--- src/rtl/hs_xfer_sched_if.sv ---
// Bundle of event, req/ack channel and status signals around the transfer scheduler.
// No logic, zero latency; pure wiring between the scheduler and its environment.
// Backpressure is carried by the four-phase hs_req/hs_ack pair; events never stall.
interface hs_xfer_sched_if #(
  parameter int N   = 4,
  parameter int IDW = 2
);
  logic [N-1:0]   ev_pulse;
  logic           hs_req;
  logic [IDW-1:0] hs_id;
  logic           hs_ack;
  logic           done;
  logic [IDW-1:0] done_id;
  logic           err;
  logic [N-1:0]   ovf;
  logic           busy;

  // Scheduler side: consumes events and ack, drives the channel and status.
  modport master (
    input  ev_pulse,
    input  hs_ack,
    output hs_req,
    output hs_id,
    output done,
    output done_id,
    output err,
    output ovf,
    output busy
  );

  // Environment side: event sources, synchronizer ack and status observers.
  modport slave (
    output ev_pulse,
    output hs_ack,
    input  hs_req,
    input  hs_id,
    input  done,
    input  done_id,
    input  err,
    input  ovf,
    input  busy
  );
endinterface

--- src/rtl/hs_xfer_sched.sv ---
// Round-robin scheduler sharing one four-phase req/ack CDC channel among N event sources.
// Latency: event sampled at edge t -> pending after t, hs_req rises after t+1 when idle.
// Backpressure: one transfer in flight; events queue one deep per source, extras flag ovf.
module hs_xfer_sched #(
  parameter int N       = 4,
  parameter int IDW     = 2,
  parameter int TIMEOUT = 255,
  parameter int CW      = 8
) (
  input  logic              clk,
  input  logic              sys_rst,
  hs_xfer_sched_if.master   bus
);

  typedef enum logic [1:0] {
    S_IDLE     = 2'd0,
    S_REQ      = 2'd1,
    S_WAIT_LOW = 2'd2,
    S_ABORT    = 2'd3
  } state_e;

  localparam logic [CW-1:0]  TMO_LAST = CW'(TIMEOUT - 1);
  localparam logic [IDW-1:0] LAST_RST = IDW'(N - 1);
  localparam logic [IDW:0]   N_EXT    = (IDW+1)'(N);

  state_e          state_q;
  logic [N-1:0]    pend_q, pend_d;
  logic [N-1:0]    ovf_q, ovf_d;
  logic [IDW-1:0]  last_q;
  logic [IDW-1:0]  hs_id_q;
  logic [IDW-1:0]  done_id_q;
  logic            hs_req_q;
  logic            done_q;
  logic            err_q;
  logic            busy_q;
  logic [CW-1:0]   cnt_q, cnt_d;

  logic            gnt_vld;
  logic            gnt_fire;
  logic [IDW-1:0]  gnt_idx;
  logic [IDW:0]    cand;

  // Round-robin search starting one past the last granted source, wrapping modulo N.
  always_comb begin
    gnt_vld = 1'b0;
    gnt_idx = '0;
    cand    = '0;
    for (int k = 1; k <= N; k++) begin
      cand = {1'b0, last_q} + (IDW+1)'(k);
      if (cand >= N_EXT) begin
        cand = cand - N_EXT;
      end
      if (!gnt_vld && pend_q[cand[IDW-1:0]]) begin
        gnt_vld = 1'b1;
        gnt_idx = cand[IDW-1:0];
      end
    end
  end

  assign gnt_fire = (state_q == S_IDLE) && gnt_vld;

  // Pending latches: a new event beats the grant clear; an event hitting a still-pending
  // source that is not being granted this cycle is lost and recorded in ovf.
  always_comb begin
    pend_d = pend_q;
    ovf_d  = ovf_q;
    for (int i = 0; i < N; i++) begin
      if (bus.ev_pulse[i]) begin
        pend_d[i] = 1'b1;
        if (pend_q[i] && !(gnt_fire && (gnt_idx == IDW'(i)))) begin
          ovf_d[i] = 1'b1;
        end
      end else if (gnt_fire && (gnt_idx == IDW'(i))) begin
        pend_d[i] = 1'b0;
      end
    end
  end

  // Saturating watchdog increment; saturation is never reached with a legal TIMEOUT.
  assign cnt_d = (cnt_q == {CW{1'b1}}) ? cnt_q : cnt_q + CW'(1);

  // Channel FSM with registered outputs, plus pending/overflow state.
  always_ff @(posedge clk or posedge sys_rst) begin
    if (sys_rst) begin
      state_q   <= S_IDLE;
      pend_q    <= '0;
      ovf_q     <= '0;
      last_q    <= LAST_RST;
      hs_id_q   <= '0;
      done_id_q <= '0;
      hs_req_q  <= 1'b0;
      done_q    <= 1'b0;
      err_q     <= 1'b0;
      busy_q    <= 1'b0;
      cnt_q     <= '0;
    end else begin
      pend_q <= pend_d;
      ovf_q  <= ovf_d;
      done_q <= 1'b0;
      err_q  <= 1'b0;
      case (state_q)
        S_IDLE: begin
          if (gnt_vld) begin
            hs_id_q  <= gnt_idx;
            last_q   <= gnt_idx;
            hs_req_q <= 1'b1;
            cnt_q    <= '0;
            busy_q   <= 1'b1;
            state_q  <= S_REQ;
          end
        end
        S_REQ: begin
          if (bus.hs_ack) begin
            hs_req_q <= 1'b0;
            cnt_q    <= '0;
            state_q  <= S_WAIT_LOW;
          end else if (cnt_q == TMO_LAST) begin
            hs_req_q <= 1'b0;
            err_q    <= 1'b1;
            state_q  <= S_ABORT;
          end else begin
            cnt_q <= cnt_d;
          end
        end
        S_WAIT_LOW: begin
          if (!bus.hs_ack) begin
            done_q    <= 1'b1;
            done_id_q <= hs_id_q;
            busy_q    <= 1'b0;
            state_q   <= S_IDLE;
          end else if (cnt_q == TMO_LAST) begin
            err_q   <= 1'b1;
            state_q <= S_ABORT;
          end else begin
            cnt_q <= cnt_d;
          end
        end
        S_ABORT: begin
          // Wait out the stray ack; the aborted event is dropped, not retried.
          hs_req_q <= 1'b0;
          if (!bus.hs_ack) begin
            busy_q  <= 1'b0;
            state_q <= S_IDLE;
          end
        end
        default: begin
          hs_req_q <= 1'b0;
          busy_q   <= 1'b0;
          state_q  <= S_IDLE;
        end
      endcase
    end
  end

  assign bus.hs_req  = hs_req_q;
  assign bus.hs_id   = hs_id_q;
  assign bus.done    = done_q;
  assign bus.done_id = done_id_q;
  assign bus.err     = err_q;
  assign bus.ovf     = ovf_q;
  assign bus.busy    = busy_q;

endmodule

--- src/flat_wrapper.sv ---
// flat-port wrapper written by rule: the top's interface ports become plain ports
module hs_xfer_sched_flat 
#(
  parameter int N       = 4,
  parameter int IDW     = 2,
  parameter int TIMEOUT = 255,
  parameter int CW      = 8
)
  (clk, sys_rst, bus_ev_pulse, bus_hs_ack, bus_hs_req, bus_hs_id, bus_done, bus_done_id, bus_err, bus_ovf, bus_busy);
  hs_xfer_sched_if #(.N(N), .IDW(IDW)) bus_i ();
  input  logic clk;
  input  logic sys_rst;
  input wire logic [$bits(bus_i.ev_pulse)-1:0] bus_ev_pulse;
  input wire logic [$bits(bus_i.hs_ack)-1:0] bus_hs_ack;
  output wire logic [$bits(bus_i.hs_req)-1:0] bus_hs_req;
  output wire logic [$bits(bus_i.hs_id)-1:0] bus_hs_id;
  output wire logic [$bits(bus_i.done)-1:0] bus_done;
  output wire logic [$bits(bus_i.done_id)-1:0] bus_done_id;
  output wire logic [$bits(bus_i.err)-1:0] bus_err;
  output wire logic [$bits(bus_i.ovf)-1:0] bus_ovf;
  output wire logic [$bits(bus_i.busy)-1:0] bus_busy;
  assign bus_i.ev_pulse = bus_ev_pulse;
  assign bus_i.hs_ack = bus_hs_ack;
  assign bus_hs_req = bus_i.hs_req;
  assign bus_hs_id = bus_i.hs_id;
  assign bus_done = bus_i.done;
  assign bus_done_id = bus_i.done_id;
  assign bus_err = bus_i.err;
  assign bus_ovf = bus_i.ovf;
  assign bus_busy = bus_i.busy;
  hs_xfer_sched #(.N(N), .IDW(IDW), .TIMEOUT(TIMEOUT), .CW(CW)) u_core (.clk(clk), .sys_rst(sys_rst), .bus(bus_i));
endmodule
--- config.mk ---
export PLATFORM = ihp-sg13g2
export DESIGN_NAME = hs_xfer_sched_flat
export DESIGN_NICKNAME = d
export VERILOG_FILES = /design/src/rtl/hs_xfer_sched_if.sv /design/src/rtl/hs_xfer_sched.sv /design/src/flat_wrapper.sv
export SDC_FILE = /design/constraint.sdc
export NUM_CORES = 1
export LEC_CHECK = 0
export BUFFER_PORTS_ARGS = -buffer_cell sg13g2_buf_2
export CORE_AREA = 18 18 103 106
export CTS_CLUSTER_DIAMETER = 40
export CTS_CLUSTER_SIZE = 8
export DETAILED_ROUTE_END_ITERATION = 16
export DIE_AREA = 0 0 121 124
export PLACE_DENSITY = 0.56
export SLEW_MARGIN = 15
export SYNTH_ARGS = -nofsm -noshare
export SYNTH_HDL_FRONTEND = slang
export SYNTH_SLANG_ARGS = --single-unit
--- constraint.sdc ---
create_clock -name clk -period 1 [get_ports clk]
set_input_delay 0.15 -clock clk [delete_from_list [all_inputs] [get_ports clk]]
set_output_delay 0.15 -clock clk [all_outputs]
set_load 0.005 [all_outputs]
==> metrics, run 1 <==
Hold Fails Final Rpt=0; worst hold path type=primary input to register; DRT Pass-1 Iters=4; DRC Markers=0; hpwl dp=around 3300 µm; drt wl/cell=between 20 and 25 µm; status=complete, but fails checks; Total GRT Usage=4.20%; CTS Buffer Depth=2; Final WS setup=-0.0630 ns; GR Overflow Total=0; Final min period=1.06 ns; Post-synth top flop=dfrbpq_1; top-level I/O count=19; port buffer count=18; crit path kind=register to register; antenna diode count=0; Max Fanout on Critical Path=5; share of cells above drive strength 1=approximately 30%; Power Dens Cells=approximately 1100 nW/µm²; final setup vio count=4; syn avg cell area=roughly 18 µm²; maximum VDD drop=between 15 and 20 mV; Storage cell area=1390 µm²; post-route cell area=approximately 3200 µm²; vias per std cell=5.92; chip width=approximately 120 µm; Layout area overhead=29.3%; Synth Cell Area=2460 µm²; # rows=23; max-fanout violation count=0; Syn Nets=between 100 and 150; Tapcell Cnt=0; CTS tree=built; DP Worst Slack=-0.0411 ns; Worst-path clk slew=about 0.050 ns; worst-skew pair later-pin latency=roughly 0.20 ns; Final Total Pwr=between 3 and 4 mW; hold buffers post-CTS=0; largest net degree at the start of global routing=9; Post-Syn Instances=140; Arr. time, crit path=around 1.1 ns; TritonCTS Buffers=5; Post-layout nets=approximately 220; Cell Area, Placed=around 2900 µm²; Leak=277 nW; Total Die Area=roughly 15000 µm²; RSZ-0062 raised after global routing=yes; Vias=around 1300; CORE AREA=7340 µm²; final critical-path share of the clock period=106%; CP top delay family=simple AND/OR/NAND/NOR gates; WP buf/inv=0; post-layout util=43.3%; first-pass GRT wire length=between 7000 and 8000 µm; Final Max Tran Viols=0; Routed WL=around 4700 µm; clk_skew=~0.0039 ns; GPL Wtd Cong=roughly 0.47; Synth cell types=27; initial antenna violation count=0; placed cells=about 190; Seq cells post-synth=28; CP endpoint kind=register; # Max-Cap Violations=0; maximum clock frequency=~940 MHz; cells along the critical path=nor4_2 -> nand2b_1 -> a22oi_1 -> nor3_1 -> a221oi_1; area occupied by multi-input gates=between 1000 and 1500 µm²; Seq/Total Area, Yosys=a little under three fifths; critical path's slowest cell=nor4_2; filler instances=455; Worst Setup Start Kind=register; 1st-iter DRT viols=92; critical path's largest stage delay=0.23 ns; Worst slew margin=between 90% and 100%; Ys Warns=1; Detail Route Antenna Nets=0; Die H=around 120 µm; Finished Layout Cells=212; Starting Density=between 30% and 40%; worst slew pin tran=approximately 0.22 ns; Worst Path Required=1.04 ns; H-tree depth=2; vias in the first global route=between 1000 and 1500; Root Driver=buf_4; failing checks=negative setup slack; clock tree sinks=28
==> path summary, 6_finish.rpt <==
| kind | from | end | slack, ns | depth (start not counted) |
|---|---|---|---|---|
| max | u_core.pend_q[0] | u_core.cnt_q[2] | -0.06 | 5 |
| min | bus_ev_pulse[2] | u_core.pend_q[2] | 0.12 | 2 |
| min reg2reg | u_core.bus.ovf[0] | u_core.bus.ovf[0] | 0.29 | 1 |
| max reg2reg | u_core.pend_q[0] | u_core.cnt_q[2] | -0.06 | 5 |
| max in group asynchronous | sys_rst | u_core.cnt_q[6] | 0.46 | 3 |
| min in group asynchronous | sys_rst | u_core.pend_q[3] | 0.33 | 2 |
==> power by group <==
group	total, mW	switching [mW]	internal (mW)
clock	0.410	0.224	0.185
combinational	0.972	0.457	0.515
sequential	1.99	0.151	1.84
total	3.37	0.832	2.54
==> state kept, by name, indices dropped and copies added (netlist names) <==
| register | flops |
|---|---|
| u_core.pend_q | 4 |
| u_core.state_q | 2 |
| u_core.bus.err | 1 |
| u_core.bus.busy | 1 |
| u_core.cnt_q | 8 |
| u_core.bus.hs_req | 1 |
| u_core.bus.done_id | 2 |
| u_core.bus.ovf | 4 |
| u_core.bus.done | 1 |
| u_core.bus.hs_id | 2 |
| u_core.last_q | 2 |
==> layer usage <==
metal	global-route usage [%]	wire length [µm]	vias to the layer above	part of all wire, %
Metal1	-	-	658	-
Metal2	11.2	2680	569	58
Metal3	6.13	1820	27	39
Metal4	0	155	0	3.3
Metal5	0	0	-	0
==> final cells by class <==
| type | instances | area share (%) |
|---|---|---|
| clock buffers | 5 | 2.28 |
| inverters | 11 | 1.94 |
| multi-input cells | 99 | 32.7 |
| flip-flops and latches | 28 | 43.7 |
| repair buffers | 69 | 19.4 |
==> layout by cell type, fill, tap and decap left out, types with 2 or more instances in the layout <==
cell / count
a21oi_2: 4
a221oi_1: 3
nand2_1: 8
o21ai_1: 14
nor2_1: 8
mux2_1: 2
buf_8: 3
nor2b_2: 2
nor3_1: 2
buf_4: 7
a21oi_1: 9
nor2_2: 2
nand2_2: 3
nand3b_1: 2
dfrbpq_2: 9
a22oi_1: 3
nand4_1: 2
inv_1: 10
nand3_1: 4
dfrbpq_1: 19
and2_1: 6
or2_1: 2
buf_1: 36
a21o_1: 9
nor2b_1: 2
buf_2: 28
nand2b_1: 4
==> logic make-up after synthesis <==
kind of cell,after synthesis,share of synthesized area [%]
XOR/XNOR,1,0.591
flip-flops,28,55.8
multiplexers,3,2.29
AO/OA/AOI/OAI,42,17.7
AND/OR/NAND/NOR,53,19.9
buffers and inverters,13,3.69
==> cells in the mapped netlist, drive strengths merged (2+ instances only) <==
library cell	instances	area [µm²]
a21o	9	114
a21oi	13	118
a221oi	3	43.5
a22oi	3	32.5
and2	7	63.5
and3	2	25.4
buf	2	30.8
dfrbpq	28	1370
inv	11	59.9
mux2	3	56.2
nand2	11	79.8
nand2b	5	50.8
nand3	4	36.3
nand3b	2	25.4
nand4	2	21.8
nor2	10	76.2
nor2b	4	36.3
nor3	2	18.1
o21ai	14	127
or2	2	18.1
==> stage by stage <==
stage               TNS, ns  hold WS (ns)
finish               -0.141         0.119
global route         -0.991         0.105
CTS                 -0.0105         0.111
detailed placement   -0.145         0.276
global placement    -0.0337         0.272
floorplan                 0         0.247
==> timing repair <==
action | 4_1_cts | 5_1_grt
cloned | 0 | 0
setup buffers | 5 | 11
gates resized for setup | 10 | 21
setup endpoints to repair | 13 | 22
pin swaps | 5 | 14
(Power assumes the default switching activity.)
==> inputs of run 2 (changes only) <==
--- a/config.mk
+++ b/config.mk
@@ -11,7 +11,7 @@
 export CTS_CLUSTER_SIZE = 8
 export DETAILED_ROUTE_END_ITERATION = 16
 export DIE_AREA = 0 0 121 124
-export PLACE_DENSITY = 0.56
+export PLACE_DENSITY = 0.54
 export SLEW_MARGIN = 15
 export SYNTH_ARGS = -nofsm -noshare
 export SYNTH_HDL_FRONTEND = slang
==> constraint.sdc (replaced) <==
create_clock -name clk -period 1.2 [get_ports clk]
set_input_delay 0.18 -clock clk [delete_from_list [all_inputs] [get_ports clk]]
set_output_delay 0.18 -clock clk [all_outputs]
set_load 0.005 [all_outputs]
==> run 2 against run 1 <==
The run now ends clean. Register-to-register slack gained 0.16 ns. Critical endpoint is now u_core.bus.ovf[1]. Sequential share of layout area up 5.8 points. Maximum frequency down 3.3%. Utilization decreased by 5.5 points. Via count fell by 12%. Sequential power fell by 17%. Die area stayed put.
==> metrics, run 2 (same netlist as run 1, synthesis figures left out) <==
status=completed; Worst-path clk slew=0.05 ns (about the same); Worst Setup Start Kind=register; 1st-iter DRT viols=87 (-5.4%); # rows=23 (unchanged); Root Driver=buf_4; RSZ-0062 raised after global routing=no; critical path's largest stage delay=0.25 ns (+0.02 ns); critical path's slowest cell=nor4_2; Tapcell Cnt=0 (unchanged); Total GRT Usage=3.94% (-0.26 points); GR Overflow Total=0 (unchanged); hold buffers post-CTS=0 (unchanged); top-level I/O count=19 (unchanged); Leak=298 nW (+7.6%); WP buf/inv=0 (unchanged); cells along the critical path=nor4_2 -> nand2b_2 -> a21oi_1 -> a21oi_1 -> a21o_1; # Max-Cap Violations=0 (unchanged); TritonCTS Buffers=5 (unchanged); Worst slew margin=90.2% (-1.1 points); chip width=121 µm (unchanged); Largest Register=u_core.cnt_q; Detail Route Antenna Nets=0 (unchanged); Cell Area, Placed=2670 µm² (-7.0%); H-tree depth=2 (unchanged); most frequent cells in the layout=dfrbpq_1 (28), buf_2 (21), o21ai_1 (14); Final min period=1.10 ns (+0.0365 ns); DRC Markers=0 (unchanged); CTS Buffer Depth=2 (unchanged); post-route cell area=2770 µm² (-13%); Die H=124 µm (unchanged); Final WS setup=0.100 ns (+0.163 ns); max FFs per register=8 (unchanged); clk_skew=0.00601 ns (+0.00211 ns); antenna diode count=0 (unchanged); CP most frequent cell=a21oi_1; final critical-path share of the clock period=91.6% (-15 points); maximum clock frequency=909 MHz (-3.3%); Arr. time, crit path=1.18 ns (+0.08 ns); worst hold path type=primary input to register; Finished Layout Cells=175 (-17%); Power Dens Cells=922 nW/µm² (-13%); DP Worst Slack=0.0673 ns (+0.108 ns); drt wl/cell=22.9 µm (+4.2%); final setup vio count=0 (-4); Max Fanout on Critical Path=7 (+2); Metal3 WL=1860 µm (+1.7%); Vias=1105 (-12%); CORE AREA=7340 µm² (unchanged); most common cell after layout, fill and taps aside=dfrbpq_1; placed cells=167 (-13%); hpwl dp=3080 µm (-6.7%); CP endpoint kind=register; share of cells above drive strength 1=17.7% (-12 points); wl on Metal2=2050 µm (-23%); WL Metal4=103 µm (-34%); vias per std cell=6.31 (+6.7%); Layout area overhead=12.9%; Post-layout nets=184 (-17%); first-pass GRT wire length=6560 µm (-9.0%); Total Die Area=15000 µm² (unchanged); post-layout util=37.7% (-5.5 points); Starting Density=33.4% (unchanged); CP top delay family=simple AND/OR/NAND/NOR gates; worst-skew pair later-pin latency=0.20 ns (about the same); DRT Pass-1 Iters=4 (unchanged); maximum VDD drop=9.64 mV (-41%); Hold Fails Final Rpt=0 (unchanged); Final Max Tran Viols=0 (unchanged); worst slew pin tran=0.246 ns (+0.0276 ns); max-fanout violation count=0 (unchanged); port buffer count=18 (unchanged); filler instances=462 (+1.5%); initial antenna violation count=0 (unchanged); vias in the first global route=1141 (-5.0%); GPL Wtd Cong=0.481 (+2.8%); largest net degree at the start of global routing=9 (unchanged); crit path kind=register to register; Routed WL=4010 µm (-14%); clock tree sinks=28 (unchanged); CTS tree=built; Worst Path Required=1.28 ns (+0.24 ns); TNS Setup=0 ns (+0.141 ns)
run 2: cell types whose count changed in the layout (fill, tap and decap cells not counted), sizes merged:
cell  before  now
buf       74   37
run 2: what timing repair did:
action	CTS	global route
setup buffers	0	3
endpoints found under the setup margin	0	8
gates resized for setup	0	1
run 2: power by group:
group	internal, mW	switching (mW)
sequential	1.51	0.133
combinational	0.285	0.278
clock	0.154	0.191
run 2: worst paths after layout:
kind                                  endpoint  slack (ns)        startpoint  cells past startpoint
min in group asynchronous      u_core.cnt_q[0]        0.22           sys_rst                      2
setup reg to reg             u_core.bus.ovf[1]        0.10  u_core.pend_q[2]                      5
hold / removal                u_core.pend_q[3]        0.15   bus_ev_pulse[3]                      2
hold reg to reg                u_core.bus.busy        0.29   u_core.bus.busy                      2
max in group asynchronous  u_core.bus.hs_id[1]        0.60           sys_rst                      4
setup / recovery             u_core.bus.ovf[1]        0.10  u_core.pend_q[2]                      5
run 2: layout make-up:
cell class                 instances  area, µm²  share of cell area [%]
clock buffer                       5       72.6                    2.62
timing repair buffer              32        270                    9.75
inverter                          11       59.9                    2.16
sequential                        28       1370                    49.5
multi-input combinational         99        998                    36.0
run 2: metrics by stage:
stage	power (mW)	hold WS, ns
after detailed placement	2.22	0.276
after global placement	2.21	0.272
after CTS	2.57	0.139
after floorplan	2.03	0.272
after global routing	2.69	0.132
final	2.56	0.148
run 2: metal layers:
layer / part of all wire [%] / up-vias / track usage (%)
Metal1: - / 582 / -
Metal2: 51 / 495 / 9.25
Metal3: 46 / 28 / 6.59
Metal4: 2.6 / 0 / 0.153
Metal5: 0 / - / 0
==> inputs of run 3 (changes only) <==
==> constraint.sdc (replaced) <==
create_clock -name clk -period 1.29 [get_ports clk]
set_input_delay 0.1935 -clock clk [delete_from_list [all_inputs] [get_ports clk]]
set_output_delay 0.1935 -clock clk [all_outputs]
set_load 0.005 [all_outputs]
==> run 3 against run 2 <==
Die area did not move. Cell area fell by 0.98%. Combinational power fell by 9.8%. Sequential power fell by 7%. Hold slack improved by 0.015 ns. Critical endpoint is now u_core.cnt_q[4]. Largest cell class unchanged. Largest power group unchanged.
==> metrics, run 3 (same netlist as run 1, synthesis figures left out) <==
Die H=124 µm (unchanged); Worst Hold Launch=bus_ev_pulse[0]; CP endpoint kind=register; Hold Fails Final Rpt=0 (unchanged); Total Die Area=15000 µm² (unchanged); max-fanout violation count=0 (unchanged); filler instances=485 (+5.0%); Starting Density=33.4% (unchanged); post-route cell area=2750 µm² (-0.98%); Power Dens Cells=860 nW/µm² (-6.7%); Layout area overhead=11.7%; CTS tree=built; Final Max Tran Viols=0 (unchanged); hold buffers post-CTS=0 (unchanged); CTS Buffer Depth=2 (unchanged); crit path kind=register to register; TNS Setup=0 ns (unchanged); port buffer count=18 (unchanged); GR Overflow Total=0 (unchanged); top-level I/O count=19 (unchanged); worst-skew pair later-pin latency=0.19 ns (about the same); drt wl/cell=23.0 µm (+0.27%); Max Fanout on Critical Path=8 (+1); worst r2r src=u_core.state_q[1]; max FFs per register=8 (unchanged); share of cells above drive strength 1=17.1% (-0.66 points); GPL Wtd Cong=0.497 (+3.2%); final setup vio count=0 (unchanged); Worst slew margin=85.5% (-4.6 points); WHS Endpoint=u_core.pend_q[0]; cts repair resizes=0 (unchanged); H-tree depth=2 (unchanged); status=completed; Arr. time, crit path=1.23 ns (+0.05 ns); largest net degree at the start of global routing=9 (unchanged); Final min period=1.17 ns (+0.0663 ns); Hold Path Cell Cnt=2 (unchanged); Worst-path clk slew=0.05 ns (about the same); TritonCTS Buffers=5 (unchanged); first-pass GRT wire length=6420 µm (-2.2%); worst r2r path cells=6 (+1); maximum clock frequency=858 MHz (-5.7%); 1st-iter DRT viols=39 (-55%); DRT Pass-1 Iters=4 (unchanged); Crit Reg-Reg Endpoint=u_core.cnt_q[4]; Worst Path Required=1.36 ns (+0.08 ns); clk_skew=0.00211 ns (-0.00390 ns); most common cell after layout, fill and taps aside=dfrbpq_1; hpwl dp=3020 µm (-1.9%); Leak=297 nW (-0.46%); Tapcell Cnt=0 (unchanged); Cell Area, Placed=2670 µm² (unchanged); worst slew pin tran=0.362 ns (+0.116 ns); Total GRT Usage=3.79% (-0.14 points); RSZ-0062 raised after global routing=no; Final WS setup=0.124 ns (+0.0237 ns); Final Total Pwr=2.36 mW (-7.6%); wl on Metal2=1960 µm (-4.6%); # Max-Cap Violations=0 (unchanged); initial antenna violation count=0 (unchanged); WL Metal4=88 µm (-15%); # rows=23 (unchanged); Metal3 WL=1860 µm (+0.22%); most frequent cells in the layout=dfrbpq_1 (28), buf_2 (19), o21ai_1 (14); final critical-path share of the clock period=90.4% (-1.2 points); chip width=121 µm (unchanged); DP Worst Slack=0.151 ns (+0.0840 ns); Post-layout nets=179 (-2.7%); maximum VDD drop=4.45 mV (-54%); Worst Setup Start Kind=register; Detail Route Antenna Nets=0 (unchanged); clock tree sinks=28 (unchanged); CORE AREA=7340 µm² (unchanged); r2r setup slk=0.12 ns (+0.02 ns); Root Driver=buf_4; Post-CTS Setup Inserts=0 (unchanged); DRC Markers=0 (unchanged); antenna diode count=0 (unchanged); vias in the first global route=1126 (-1.3%); Largest Register=u_core.cnt_q; Routed WL=3910 µm (-2.6%); Vias=1108 (+0.27%); vias per std cell=6.52 (+3.2%); worst hold path type=primary input to register
## run 3: changes by cell type in the layout (fill, tap and decap cells not counted)
| cell | change |
|---|---|
| buf_8 | +1 |
| nor2b_2 | -1 |
| buf_2 | -2 |
| nor2b_1 | +1 |
| buf_1 | -4 |
## run 3: report_power, final
group / switching, mW / internal (mW) / total [mW]
registers: 0.126 / 1.41 / 1.53
logic: 0.251 / 0.257 / 0.508
clock network: 0.174 / 0.143 / 0.318
total: 0.551 / 1.81 / 2.36
## run 3: metrics by stage
step                      util, %  hold WS, ns  std cells
after floorplan                 -        0.272        140
after global placement       36.4        0.272        165
after detailed placement     36.4        0.278        165
after CTS                    37.4        0.158        170
after global routing         37.4        0.149        170
final                        37.4        0.163        170
## run 3: how the worst max path moves through the flow
| stage | to | depth (start not counted) | startpoint | slack, ns |
|---|---|---|---|---|
| 2_1_floorplan | u_core.cnt_q[0] | 5 | u_core.pend_q[3] | 0.29 |
| 3_5_place_dp | u_core.cnt_q[0] | 6 | bus_hs_ack | 0.15 |
| 5_1_grt | u_core.cnt_q[0] | 5 | u_core.state_q[1] | 0.02 |
| 6_report | u_core.cnt_q[4] | 6 | u_core.state_q[1] | 0.12 |
| 4_1_cts | u_core.cnt_q[4] | 7 | u_core.state_q[1] | 0.14 |
| 3_3_place_gp | u_core.cnt_q[0] | 6 | bus_hs_ack | 0.17 |
## run 3: final cells by class
cell class | count | area (µm²) | area share [%]
flip-flops and latches | 28 | 1370 | 50.0
clock buffers | 5 | 72.6 | 2.64
inverters | 11 | 59.9 | 2.18
multi-input cells | 99 | 994 | 36.2
repair buffers | 27 | 247 | 8.99
## run 3: critical path: stages (launching register included)
cell,delay [ns]
dfrbpq_1,0.25
inv_1,0.15
nand2_1,0.13
o21ai_1,0.10
buf_1,0.17
a21oi_1,0.13
o21ai_1,0.11
## run 3: per-layer routing
| metal | vias to the layer above | global-route usage, % | part of all wire (%) |
|---|---|---|---|
| Metal5 | - | 0 | 0 |
| Metal4 | 2 | 0 | 2.3 |
| Metal3 | 29 | 6.08 | 48 |
| Metal2 | 507 | 9.41 | 50 |
| Metal1 | 570 | - | - |
